<file path="src/rtl/keypad_scanner.sv">
// keypad_scanner
// ---------------------------------------------------------------------------
// Scans a 4x3 active-low matrix keypad. Rows are driven one at a time, and the
// column lines are read back on every scan tick. A key is accepted after
// DEBOUNCE_CNT stable ticks. It is released after DEBOUNCE_CNT stable high
// ticks. Each accepted press gives one Valid_1 pulse and a 4-bit code.
//
// Ports
//   clk      in   1  system clock
//   reset_1  in   1  asynchronous active-low reset
//   Col      in   3  column lines, active-low, Col[0] = left column
//   Row      out  4  row drive, active-low, exactly one bit low
//   Code_1   out  4  code of last accepted key (0-9, '#'=1010, '*'=1011)
//   Valid_1  out  1  one-clock pulse per accepted press
//   S_Row    out  1  debounced key-held level
//
// Handshake: Valid_1 is a single-cycle strobe and there is no ready. Code_1 is
// stable from the Valid_1 cycle until the next accepted press.
// ---------------------------------------------------------------------------
module keypad_scanner #(
    parameter int SCAN_DIV     = 1000,
    parameter int DEBOUNCE_CNT = 4
) (
    input  logic       clk,
    input  logic       reset_1,
    input  logic [2:0] Col,
    output logic [3:0] Row,
    output logic [3:0] Code_1,
    output logic       Valid_1,
    output logic       S_Row
);

    localparam int TICK_W = (SCAN_DIV > 1) ? $clog2(SCAN_DIV) : 1;
    // Wide enough to hold DEBOUNCE_CNT itself.
    localparam int DEB_W  = $clog2(DEBOUNCE_CNT + 1);

    localparam logic [TICK_W-1:0] TICK_LAST = TICK_W'(SCAN_DIV - 1);
    localparam logic [DEB_W-1:0]  DEB_MAX   = DEB_W'(DEBOUNCE_CNT);
    localparam logic [DEB_W-1:0]  DEB_ONE   = DEB_W'(1);

    typedef enum logic [1:0] {
        ST_SCAN     = 2'd0,
        ST_DEBOUNCE = 2'd1,
        ST_PRESSED  = 2'd2
    } state_t;

    state_t            state_q, state_d;
    logic [TICK_W-1:0] tick_cnt_q;
    logic [2:0]        col_meta_q, col_sync_q;
    logic [1:0]        row_q, row_d;
    logic [1:0]        lat_col_q, lat_col_d;
    logic [DEB_W-1:0]  deb_q, deb_d;
    logic [3:0]        code_q, code_d;
    logic              valid_q, valid_d;
    logic              s_row_q, s_row_d;

    logic              tick;
    logic              any_low;
    logic [1:0]        sel_col;
    logic              lat_low;

    // Maps a row and column to the key code. Row 3 holds '*', '0' and '#'.
    // Rows 0-2 hold the digits 1-9, numbered as row*3 + col + 1.
    function automatic logic [3:0] key_code(input logic [1:0] r, input logic [1:0] c);
        logic [3:0] code;
        code = 4'd0;
        if (r == 2'd3) begin
            case (c)
                2'd0:    code = 4'b1011;
                2'd1:    code = 4'b0000;
                default: code = 4'b1010;
            endcase
        end else begin
            code = ({2'b00, r} * 4'd3) + {2'b00, c} + 4'd1;
        end
        return code;
    endfunction

    assign tick    = (tick_cnt_q == TICK_LAST);
    assign any_low = ~&col_sync_q;

    // When several columns are low, the lowest index wins.
    always_comb begin
        sel_col = 2'd2;
        if (!col_sync_q[0])      sel_col = 2'd0;
        else if (!col_sync_q[1]) sel_col = 2'd1;
    end

    always_comb begin
        lat_low = 1'b0;
        case (lat_col_q)
            2'd0:    lat_low = ~col_sync_q[0];
            2'd1:    lat_low = ~col_sync_q[1];
            default: lat_low = ~col_sync_q[2];
        endcase
    end

    always_ff @(posedge clk or negedge reset_1) begin
        if (!reset_1) begin
            tick_cnt_q <= '0;
            col_meta_q <= 3'b111;
            col_sync_q <= 3'b111;
            state_q    <= ST_SCAN;
            row_q      <= 2'd0;
            lat_col_q  <= 2'd0;
            deb_q      <= '0;
            code_q     <= 4'b0000;
            valid_q    <= 1'b0;
            s_row_q    <= 1'b0;
        end else begin
            tick_cnt_q <= tick ? '0 : tick_cnt_q + 1'b1;
            col_meta_q <= Col;
            col_sync_q <= col_meta_q;
            state_q    <= state_d;
            row_q      <= row_d;
            lat_col_q  <= lat_col_d;
            deb_q      <= deb_d;
            code_q     <= code_d;
            valid_q    <= valid_d;
            s_row_q    <= s_row_d;
        end
    end

    // Accepting a key sets the code, the strobe and the held level on the
    // same edge, so Valid_1 comes one clock after the final debounce tick.
    // deb_q doubles as the release counter while a key is held.
    always_comb begin
        state_d   = state_q;
        row_d     = row_q;
        lat_col_d = lat_col_q;
        deb_d     = deb_q;
        code_d    = code_q;
        valid_d   = 1'b0;
        s_row_d   = s_row_q;
        if (tick) begin
            case (state_q)
                ST_SCAN: begin
                    if (any_low) begin
                        lat_col_d = sel_col;
                        if (DEB_ONE == DEB_MAX) begin
                            state_d = ST_PRESSED;
                            deb_d   = '0;
                            code_d  = key_code(row_q, sel_col);
                            valid_d = 1'b1;
                            s_row_d = 1'b1;
                        end else begin
                            state_d = ST_DEBOUNCE;
                            deb_d   = DEB_ONE;
                        end
                    end else begin
                        row_d = row_q + 2'd1;
                    end
                end
                ST_DEBOUNCE: begin
                    if (lat_low) begin
                        if ((deb_q + DEB_ONE) == DEB_MAX) begin
                            state_d = ST_PRESSED;
                            deb_d   = '0;
                            code_d  = key_code(row_q, lat_col_q);
                            valid_d = 1'b1;
                            s_row_d = 1'b1;
                        end else begin
                            deb_d = deb_q + DEB_ONE;
                        end
                    end else begin
                        // Bounce or early release: the press is dropped.
                        state_d = ST_SCAN;
                        deb_d   = '0;
                        row_d   = row_q + 2'd1;
                    end
                end
                ST_PRESSED: begin
                    if (lat_low) begin
                        deb_d = '0;
                    end else if ((deb_q + DEB_ONE) == DEB_MAX) begin
                        state_d = ST_SCAN;
                        deb_d   = '0;
                        s_row_d = 1'b0;
                        row_d   = row_q + 2'd1;
                    end else begin
                        deb_d = deb_q + DEB_ONE;
                    end
                end
                default: begin
                    state_d = ST_SCAN;
                    deb_d   = '0;
                end
            endcase
        end
    end

    assign Row     = ~(4'b0001 << row_q);
    assign Code_1  = code_q;
    assign Valid_1 = valid_q;
    assign S_Row   = s_row_q;

endmodule
</file>
<file path="config.mk">
export PLATFORM = ihp-sg13g2
export DESIGN_NAME = keypad_scanner
export DESIGN_NICKNAME = d
export VERILOG_FILES = /design/src/rtl/keypad_scanner.sv
export SDC_FILE = /design/constraint.sdc
export NUM_CORES = 1
export LEC_CHECK = 0
export BUFFER_PORTS_ARGS = -buffer_cell sg13g2_buf_2
export CAP_MARGIN = 0
export CELL_PAD_IN_SITES_DETAIL_PLACEMENT = 0
export CELL_PAD_IN_SITES_GLOBAL_PLACEMENT = 1
export CORE_ASPECT_RATIO = 1.1
export CORE_UTILIZATION = 25
export CTS_CLUSTER_DIAMETER = 100
export CTS_CLUSTER_SIZE = 6
export DETAILED_ROUTE_END_ITERATION = 6
export MAX_ROUTING_LAYER = Metal4
export PLACE_DENSITY_LB_ADDON = 0.12
export SYNTH_ARGS = -nofsm -noshare
export SYNTH_HDL_FRONTEND = slang
export SYNTH_SLANG_ARGS = --single-unit
</file>
<file path="constraint.sdc">
create_clock -name clk -period 1.55 [get_ports clk]
set_clock_uncertainty 0.05 [all_clocks]
set_input_delay 0.31 -clock clk [delete_from_list [all_inputs] [get_ports clk]]
set_output_delay 0.31 -clock clk [all_outputs]
set_load 0.05 [all_outputs]
</file>
Word level (Yosys, flattened, before mapping)
Index checks and enable logic that the tools add are counted.
Storage, ports and cells
  flip-flop bits (word level): 31
  output and inout bits: 10
  word-level logic and storage cells: 78
Cells by class
  add/subtract/negate cells: 5
  multipliers: 1
  eq/ne operators: 14
  shifts and indexed selects: 1
  multiplexer cells: 31
  bitwise operators: 5
  reductions and logical operators: 11
Operators with widths (number)
  $mux 2: 11
  $ne 2x2->1 const B: 7
  $mux 3: 4
  $pmux 2 s3: 2
  $reduce_and 6->1: 2
  $add 10x1->10 const B: 1
  $eq 10x10->1 const B: 1
  $mux 10: 1
  $pmux 3 s3: 1
  $mux 1: 8
  $pmux 4 s2: 1
  $reduce_and 3->1: 2
  $reduce_and 5->1: 1
  $add 4x1->4 const B: 1
  $add 4x2->4: 1
  $eq 2x1->1 const B: 2
  $eq 2x2->1 const B: 2
  $logic_not 2->1: 2
  $mul 2x2->4 const B: 1
  $mux 4: 1
  $not 1->1: 4
  $not 4->4: 1
  $pmux 1 s2: 2
  $reduce_and 4->1: 1
  other kinds (8): 8

Logic depth before layout (Yosys ltp)
Gate-level depths: netlist of run 1.
  depth after elaboration: 6
  depth in mapped cells: 7
  mapped depth without buffers: 5

Worst setup path after synthesis of run 1
OpenSTA, ideal clock, no wires.
  path kind: register to register
  start point: reg lat_col_q[0]
  end point: reg deb_q[1]
  setup time: 117 ps
  arrival: 1134 ps
  slack: 249 ps
  cell stages (with the launch flop): 7
  path buffers: 1
  clock period less this slack: 1301 ps
  cells stage by stage: dfrbpq_1 -> buf_16 -> mux2_1 -> o21ai_1 -> mux2_2 -> nor4_1 -> a21o_1
Between the ends
  word-level cells in the longest chain between the ends: 4
  elaborated cells between the ends (all ways): 6
RTL lines
  start, declared: line 51  | logic [1:0] lat_col_q, lat_col_d;
  start signal, assigned: line 116  | lat_col_q <= lat_col_d;
  $eq 2x1->1 or $logic_not 2->1 (tied branches): line 91  | case (lat_col_q)
  $pmux 1 s2 *: line 91
  $mux 3, on equally long branches: line 173, 155
  $pmux 3 s3 *: line 136  | case (state_q)
  end signal, assigned: line 106  | deb_q <= '0;
  end signal, assigned: line 117  | deb_q <= deb_d;
  end, declared: line 52  | logic [DEB_W-1:0] deb_q, deb_d;
Every way passes the cells marked *; elsewhere a longest branch is shown, timed or not.
A chain may end at the register's enable or synchronous reset.

Final worst setup path of run 1
  start point: reg tick_cnt_q[0]
  end point: reg code_q[2] (netlist: Code_1[2])
Between the ends
  word-level cells in the longest chain between the ends: 2
RTL lines
  start, declared: line 48  | logic [TICK_W-1:0] tick_cnt_q;
  start signal, assigned: line 111  | tick_cnt_q <= tick ? '0 : tick_cnt_q + 1'b1;
  $eq 10x10->1: line 79  | assign tick = (tick_cnt_q == TICK_LAST);
  $reduce_and 4->1 (no source line)
  end signal, assigned: line 118  | code_q <= code_d;
  end, declared: line 53  | logic [3:0] code_q, code_d;
No other way between the ends.

==> flow_metrics.tcl, run 1 <==
set metrics [dict create \
    outcome "finished, final reports clean" \
    io_buffers 14 \
    yosysSeqAreaShare_pct 55.5 \
    path_delay_family "simple AND/OR/NAND/NOR gates" \
    critical-path-max-stage-delay_ns 0.27 \
    place_inst 167 \
    slowest_stage "or4_1" \
    ant_nets 0 \
    p_leak_nw 482 \
    crit_chain "and3_1, nand4_1, or4_1, buf_1, o21ai_1" \
    tightest_slew_ns 0.224 \
    grt_max_degree 9 \
    whs_path_depth 0 \
    synth-simple-area-share_pct 20.7 \
    dp_slack_ns 0.158 \
    synth_comb_area_leader "simple AND/OR/NAND/NOR gates" \
    synthXorXnorAreaFrac_pct 6.36 \
    drv_slew 0 \
    hold_viol 0 \
    ys.flop_type "dfrbpq_1" \
    cts-root-buf "buf_4" \
    min_to "col_sync_q[0]" \
    worst_setup_path_end_kind "flop" \
    min-delay-start "col_meta_q[0]" \
    antenna_found_initial 0 \
    grt_pass1_wl_um 7000 \
    vias_per_cell 6.07 \
    drv_cap 0 \
    syn_to_final_growth_pct 7.82 \
    cp.arrival_ns 1.43 \
    fanout_violations 0 \
    reg2reg_from "tick_cnt_q[0]" \
    path_max_fanout 8 \
    cts-buffers-inserted 9 \
    core-area_mm2 0.0105 \
    maxSlewHeadroom_pct 91.1 \
    ctsHoldBuffers 0 \
    ys_ff_latch 31 \
    setup_tns_ns 0 \
    final_nets 183 \
    worstRegToRegCells 5 \
    avgSynthCellArea_um2 18.4 \
    insertion_delay_ns 0.22 \
    synth_compound_area_share_pct 9.08 \
    syn_inst 149 \
    htree_levels 3 \
    cts_resized 0 \
    path_buf_inv 1 \
    start_util_pct 26.0 \
    syn-num-nets 154 \
    firstDrtPassIters 4 \
    n_antenna_cell 0 \
    route.vias.total 1074 \
    n_tap_cell 0 \
    drc 0 \
    grt_pass1_vias 1173 \
    hp-class "flop to flop" \
    start_kind "flop" \
    fin_crit_ns 1.39 \
    place_congestion 0.571 \
    fp-row-count 28 \
    ys_warn_count 1 \
    die_h_um 145 \
    reg2reg_slack_ns 0.16 \
    routed_wl_um 4210 \
    finalPower_mw 1.49 \
    layout-drive-gt1-share_pct 13.6 \
    die_area_mm2 0.0195 \
    die_x_um 135 \
    place_area_mm2 0.00282 \
    drt_iter0_markers 41 \
    grt_setup_unrepaired "false" \
    timing.hold.ws_ns 0.141 \
    fin_crit_sh_pct 89.8 \
    wire_per_inst_um 23.8 \
    r2r_end "Code_1[2]" \
    postCtsSetupBuffers 0 \
    grt_use_total_pct 4.58 \
    synth_cell_types 29 \
    cp_data_required_time_ns 1.59 \
    path_class "flop to flop" \
    grt_overflow 0 \
    io_pins 15 \
    tritoncts "done" \
    max_freq_mhz 719 \
    final_cells 177 \
    cts.sinks 31 \
    hpwl_um 3110 \
    setup_ws_ns 0.159 \
    fin_util_pct 28.1 \
    num-fill-cells 715 \
    clk_pin_slew_worst_paths_ns 0.04 \
    final_area_mm2 0.00295 \
    clockBufferDepth 2 \
    finalSetupViolations 0 \
    max-vdd-ir-drop_v 0.00199 \
    power_density_mw_per_mm2 506 \
    netlist_area_mm2 0.00274 \
    synth_mux_area_share_pct 2.05 \
]
sequential cells by signal, indices dropped and copies added (netlist names):
register,cells
row_q,2
state_q,2
lat_col_q,2
Valid_1,1
Code_1,4
col_meta_q,3
deb_q,3
col_sync_q,3
S_Row,1
tick_cnt_q,10
synth_stat cells (all sizes together), types with 4 or more instances:
master | instances | area (um2)
nand3 | 5 | 45.4
inv | 7 | 38.1
buf | 8 | 136
nand2 | 14 | 102
and2 | 4 | 36.3
xnor2 | 8 | 116
nand2b | 7 | 63.5
o21ai | 18 | 163
dfrbpq | 31 | 1520
xor2 | 4 | 58.1
nor3 | 4 | 36.3
nor2 | 9 | 65.3
nand4 | 4 | 43.5
a21oi | 4 | 36.3
cell type report:
class | count | area, um2 | area share [%]
flip-flops and latches | 31 | 1520 | 51.4
multi-input cells | 103 | 1050 | 35.4
repair buffers | 26 | 214 | 7.25
clock buffers | 9 | 131 | 4.43
inverters | 7 | 38.1 | 1.29
clock inverters | 1 | 5.44 | 0.184
layout by cell type (no fill, tap or decap):
cell	synthesis	final
a22oi_1	1	1
and2_1	4	4
nand2_1	14	14
and4_1	2	2
nand4_1	4	4
nand2b_1	7	7
nor2b_1	3	3
a21o_1	3	3
buf_4	1	9
or4_1	1	1
o21ai_1	18	18
xor2_1	4	4
or2_1	2	2
a21oi_1	4	4
inv_1	7	8
nor4_1	2	2
nor3_1	4	4
mux2_1	2	2
buf_1	4	12
buf_2	0	14
xnor2_1	8	8
and3_1	2	2
mux2_2	1	1
nand3_1	5	5
nor2_1	9	9
nand3b_1	2	2
or3_1	1	1
dfrbpq_1	31	31
power breakdown:
part	internal [mW]	switching [mW]
Clock	0.213	0.181
Combinational	0.00883	0.0152
Sequential	1.07	0.00278
Total	1.30	0.199
worst register-to-register path, stage delays in order (launching register included):
cell and delay [ns]:
dfrbpq_1 0.21, and3_1 0.23, nand4_1 0.24, or4_1 0.27
buf_1 0.15, o21ai_1 0.11
per-layer routing:
metal	wire length [um]	up-vias	global-route usage [%]
Metal2	2170	472	7.76
Metal3	1900	17	5.37
Metal1	-	585	-
Metal4	139	0	0.394
Metal5	0	-	-
how the worst max path moves through the flow:
stage / startpoint / end / slack, ns / cells after the start
final: tick_cnt_q[0] / Code_1[2] / 0.16 / 5
after global routing: tick_cnt_q[0] / Code_1[2] / 0.004 / 5
after detailed placement: tick_cnt_q[0] / Code_1[0] / 0.16 / 5
after global placement: tick_cnt_q[0] / Code_1[3] / 0.23 / 5
after floorplan: lat_col_q[0] / deb_q[1] / 0.25 / 6
after CTS: tick_cnt_q[0] / Code_1[0] / 0.14 / 5
cell families (layout without fill, tap and decap cells):
| family | after synthesis | count (layout) |
|---|---|---|
| and+or+nand+nor | 62 | 62 |
| DFF | 31 | 31 |
| AOI/OAI and AO/OA | 26 | 26 |
| buffers and inverters | 15 | 43 |
| xor gates and xnor gates | 12 | 12 |
| muxes | 3 | 3 |
Note: power is estimated with default switching activity, not from simulation.
==> run 2: changes to the inputs <==
--- a/config.mk
+++ b/config.mk
@@ -15,7 +15,8 @@
 export CTS_CLUSTER_SIZE = 6
 export DETAILED_ROUTE_END_ITERATION = 6
 export MAX_ROUTING_LAYER = Metal4
-export PLACE_DENSITY_LB_ADDON = 0.12
+export PLACE_DENSITY = 0.54
+export SKIP_CTS_REPAIR_TIMING = 1
 export SYNTH_ARGS = -nofsm -noshare
 export SYNTH_HDL_FRONTEND = slang
 export SYNTH_SLANG_ARGS = --single-unit
==> run 2 against run 1 <==
Final area decreased by 0.25%. Routed wire length decreased by 6.2%. Clock power hardly changed. Worst hold slack improved by 0.0021 ns. Clock-buffer cell count did not move. Total power is 0.12% higher. Critical path type unchanged. Highest routed layer unchanged.
==> flow_metrics.tcl, run 2 (synthesis gave the netlist of run 1 again) <==
set metrics [dict create \
    num-fill-cells 709 \
    start_kind "flop" \
    die_x_um 135 \
    grt_util_metal2_pct 7.09 \
    io_buffers 14 \
    p_sw_mw 0.201 \
    n_tap_cell 0 \
    regArea_mm2 0.00152 \
    pwr-share-seq_pct 71.9 \
    power_density_mw_per_mm2 508 \
    grt_pass1_vias 1075 \
    outcome "finished, final reports clean" \
    place_congestion 0.569 \
    place_inst 166 \
    syn_to_final_growth_pct 7.55 \
    mostFrequentLayoutCells "dfrbpq_1 (31), o21ai_1 (18), nand2_1 (14), buf_2 (14), buf_1 (11)" \
    clk_pin_slew_worst_paths_ns 0.04 \
    p_int_mw 1.29 \
    multi_input_area_mm2 0.00105 \
    metal3_usage_pct 5.22 \
    n_antenna_cell 0 \
    antenna_found_initial 0 \
    io_pins 15 \
    maxSlewHeadroom_pct 91.0 \
    htree_levels 3 \
    ant_nets 0 \
    routed_wl_um 3950 \
    tightest_slew_ns 0.227 \
    fin_crit_sh_pct 83.8 \
    clockBufferDepth 2 \
    max_freq_mhz 770 \
    final_common_cell "dfrbpq_1" \
    final_nets 182 \
    die_h_um 145 \
    path_max_fanout 8 \
    cp.arrival_ns 1.36 \
    insertion_delay_ns 0.22 \
    grt_setup_unrepaired "false" \
    layout-drive-gt1-share_pct 13.6 \
    place_area_mm2 0.00281 \
    final_area_mm2 0.00294 \
    top_register "tick_cnt_q" \
    grt_overflow 0 \
    clkPwrFrac_pct 26.5 \
    hold_viol 0 \
    wire_per_inst_um 22.4 \
    firstDrtPassIters 4 \
    max-vdd-ir-drop_v 0.00247 \
    fin_crit_ns 1.30 \
    grt_use_total_pct 4.19 \
    p_sw_share_pct 13.4 \
    grt_pass1_wl_um 6390 \
    tritoncts "done" \
    largest_reg_flops 10 \
    fp-row-count 28 \
    core-area_mm2 0.0105 \
    worst_setup_path_end_kind "flop" \
    cts-root-buf "buf_4" \
    setup_tns_ns 0 \
    cp_data_required_time_ns 1.61 \
    drv_cap 0 \
    cts-buffers-inserted 9 \
    p_leak_nw 486 \
    cts.sinks 31 \
    hp-class "input port to flop" \
    grt_util_metal4_pct 0 \
    grt_max_degree 9 \
    drc 0 \
    grt.busiest_layer "Metal2" \
    vias_per_cell 6.18 \
    die_area_mm2 0.0195 \
    route.vias.total 1088 \
    start_util_pct 26.0 \
    final_cells 176 \
    path_class "flop to flop" \
    finalSetupViolations 0 \
    drv_slew 0 \
    fanout_violations 0 \
    drt_iter0_markers 43 \
    combinationalPowerShare_pct 1.6 \
    hpwl_um 2980 \
]
## run 2: cell count changes in the layout (fill, tap and decap cells not counted)
| cell | delta |
|---|---|
| buf_1 | -1 |
## run 2: path summary, 6_finish.rpt
check                               from            end  slack [ns]  cells after the start
min reg2reg                col_meta_q[1]  col_sync_q[1]        0.15                      0
max in group asynchronous        reset_1      Code_1[2]        0.87                      2
min                               Col[0]  col_meta_q[0]        0.14                      2
max                        tick_cnt_q[0]      Code_1[1]        0.25                      4
max reg2reg                tick_cnt_q[0]      Code_1[1]        0.25                      4
min in group asynchronous        reset_1       deb_q[0]        0.28                      1
## run 2: final cells by class
cell class / instances / area share (%)
inverter: 7 / 1.29
multi-input combinational: 103 / 35.5
timing repair buffer: 25 / 7.02
clock buffer: 9 / 4.44
clock inverter: 1 / 0.185
sequential: 31 / 51.6
## run 2: metal layers
layer   share of wire (%)  wire, um  up-vias
Metal4               0.86        34        0
Metal5                  0         0        -
Metal3                 47      1870       14
Metal2                 52      2040      486
Metal1                  -         -      588
## run 2: critical path: stages, from the launching register on
cell and delay (ns):
dfrbpq_1 0.21, and3_1 0.23, nand4_1 0.19, or4_1 0.34
mux2_1 0.16
## run 2: power by group through the flow
stage | Sequential [mW] | Clock [mW] | Combinational (mW)
after CTS | 1.08 | 0.406 | 0.0246
after floorplan | 1.09 | 0 | 0.00664
after global placement | 1.09 | 0 | 0.0235
after detailed placement | 1.09 | 0 | 0.0245
final | 1.08 | 0.397 | 0.0238
after global routing | 1.07 | 0.440 | 0.0269
## run 2: per-stage QoR
| stage | hold slack [ns] | power [mW] | utilization, % | setup WS [ns] |
|---|---|---|---|---|
| 6_report | 0.143 | 1.50 | 28.0 | 0.250 |
| 5_1_grt | 0.121 | 1.54 | 28.0 | 0.125 |
| 4_1_cts | 0.131 | 1.51 | 28.0 | 0.228 |
| 3_5_place_dp | 0.134 | 1.11 | 26.7 | 0.239 |
| 3_3_place_gp | 0.134 | 1.11 | 26.7 | 0.271 |
| 2_1_floorplan | 0.134 | 1.09 | - | 0.249 |
==> run 3: changes to the inputs <==
==> constraint.sdc (replaced) <==
create_clock -name clk -period 1.3 [get_ports clk]
set_clock_uncertainty 0.05 [all_clocks]
set_input_delay 0.26 -clock clk [delete_from_list [all_inputs] [get_ports clk]]
set_output_delay 0.26 -clock clk [all_outputs]
set_load 0.05 [all_outputs]
==> run 3 against run 2 <==
Final area grew 3.2%. Critical endpoint is now deb_q[1]. Worst hold slack worse by 0.047 ns. Sequential cell count did not move. Combinational power grew 16%. Die area unchanged. Setup slack worse by 0.14 ns. Final cell count increased by 6.3%. Total power rose by 23%. Sequential share of layout area is 1.5 points lower. Via count up 2.5%.
==> flow_metrics.tcl, run 3 (synthesis gave the netlist of run 1 again) <==
set metrics [dict create \
    cts-root-buf "buf_4" \
    mostFrequentLayoutCells "dfrbpq_1 (30), buf_1 (19), o21ai_1 (18)" \
    start_kind "flop" \
    wire_per_inst_um 21.4 \
    path_max_fanout 4 \
    max-vdd-ir-drop_v 0.0114 \
    cp_data_required_time_ns 1.35 \
    die_area_mm2 0.0195 \
    place_congestion 0.585 \
    grt_overflow 0 \
    htree_levels 3 \
    insertion_delay_ns 0.22 \
    final_common_cell "dfrbpq_1" \
    layout-drive-gt1-share_pct 15.5 \
    fp-row-count 28 \
    maxSlewHeadroom_pct 90.9 \
    tritoncts "done" \
    hold_viol 0 \
    n_antenna_cell 0 \
    place_inst 169 \
    power_density_mw_per_mm2 607 \
    final_cells 187 \
    fanout_violations 0 \
    io_buffers 14 \
    firstDrtPassIters 4 \
    n_tap_cell 0 \
    finalSetupViolations 0 \
    max_freq_mhz 840 \
    grt_use_total_pct 4.26 \
    largest_reg_flops 10 \
    cts.sinks 31 \
    setup_tns_ns 0 \
    top_register "tick_cnt_q" \
    tightest_slew_ns 0.228 \
    hpwl_um 2960 \
    die_h_um 145 \
    worst_setup_path_end_kind "flop" \
    grt_setup_unrepaired "false" \
    drv_cap 0 \
    grt_max_degree 9 \
    fin_crit_sh_pct 91.6 \
    grt_pass1_wl_um 6670 \
    clockBufferDepth 2 \
    core-area_mm2 0.0105 \
    drc 0 \
    route.vias.total 1115 \
    p_leak_nw 478 \
    antenna_found_initial 0 \
    outcome "finished, final reports clean" \
    io_pins 15 \
    routed_wl_um 4000 \
    path_class "flop to flop" \
    grt_pass1_vias 1155 \
    vias_per_cell 5.96 \
    cts-buffers-inserted 9 \
    final_nets 187 \
    start_util_pct 26.0 \
    syn_to_final_growth_pct 11.0 \
    die_x_um 135 \
    drv_slew 0 \
    clk_pin_slew_worst_paths_ns 0.04 \
    drt_iter0_markers 49 \
    fin_util_pct 28.9 \
    ant_nets 0 \
    cp.arrival_ns 1.24 \
    fin_crit_ns 1.19 \
    hp-class "input port to flop" \
]
run 3: changes by cell type in the layout (fill, tap and decap cells not counted), sizes merged:
cell,change
buf,+11
run 3: critical path, stage by stage (launching register included):
cell and delay [ns]:
dfrbpq_2 0.19, mux2_1 0.16, o21ai_1 0.17, mux2_2 0.24, nor4_1 0.16, a21o_1 0.10
run 3: per-stage QoR:
step | cell area (um2) | worst slack, ns | hold WS [ns] | total power [mW]
2_1_floorplan | 2740 | 0.0179 | 0.134 | 1.30
3_3_place_gp | 2830 | 0.0833 | 0.136 | 1.32
3_5_place_dp | 2830 | 0.0644 | 0.135 | 1.32
4_1_cts | 3010 | 0.0560 | 0.0850 | 1.87
5_1_grt | 3040 | 0.000703 | 0.0708 | 1.91
6_report | 3040 | 0.109 | 0.0959 | 1.85
run 3: report_power, final:
part,internal [mW],switching [mW],total (mW)
clock network,0.307,0.229,0.536
logic,0.0101,0.0175,0.0276
registers,1.28,0.00343,1.28
total,1.60,0.250,1.85
run 3: layout make-up:
cell class	count	area, um2
clock inverters	1	5.44
clock buffers	15	174
fillers	717	7480
flip-flops and latches	31	1520
repair buffers	30	254
multi-input cells	103	1050
inverters	7	38.1
run 3: layer usage:
metal	global-route usage, %	wire, um
Metal3	5.41	1850
Metal5	-	0
Metal2	7.07	2090
Metal4	0	58
run 3: final timing paths:
kind                       slack, ns          start  cells after the start            end
setup reg to reg                0.11   lat_col_q[0]                      5       deb_q[1]
hold reg to reg                 0.15  col_meta_q[0]                      0  col_sync_q[0]
setup / recovery                0.11   lat_col_q[0]                      5       deb_q[1]
hold / removal                   0.1         Col[0]                      2  col_meta_q[0]
max in group asynchronous       0.70        reset_1                      2      Code_1[0]
min in group asynchronous       0.20        reset_1                      1  col_meta_q[2]
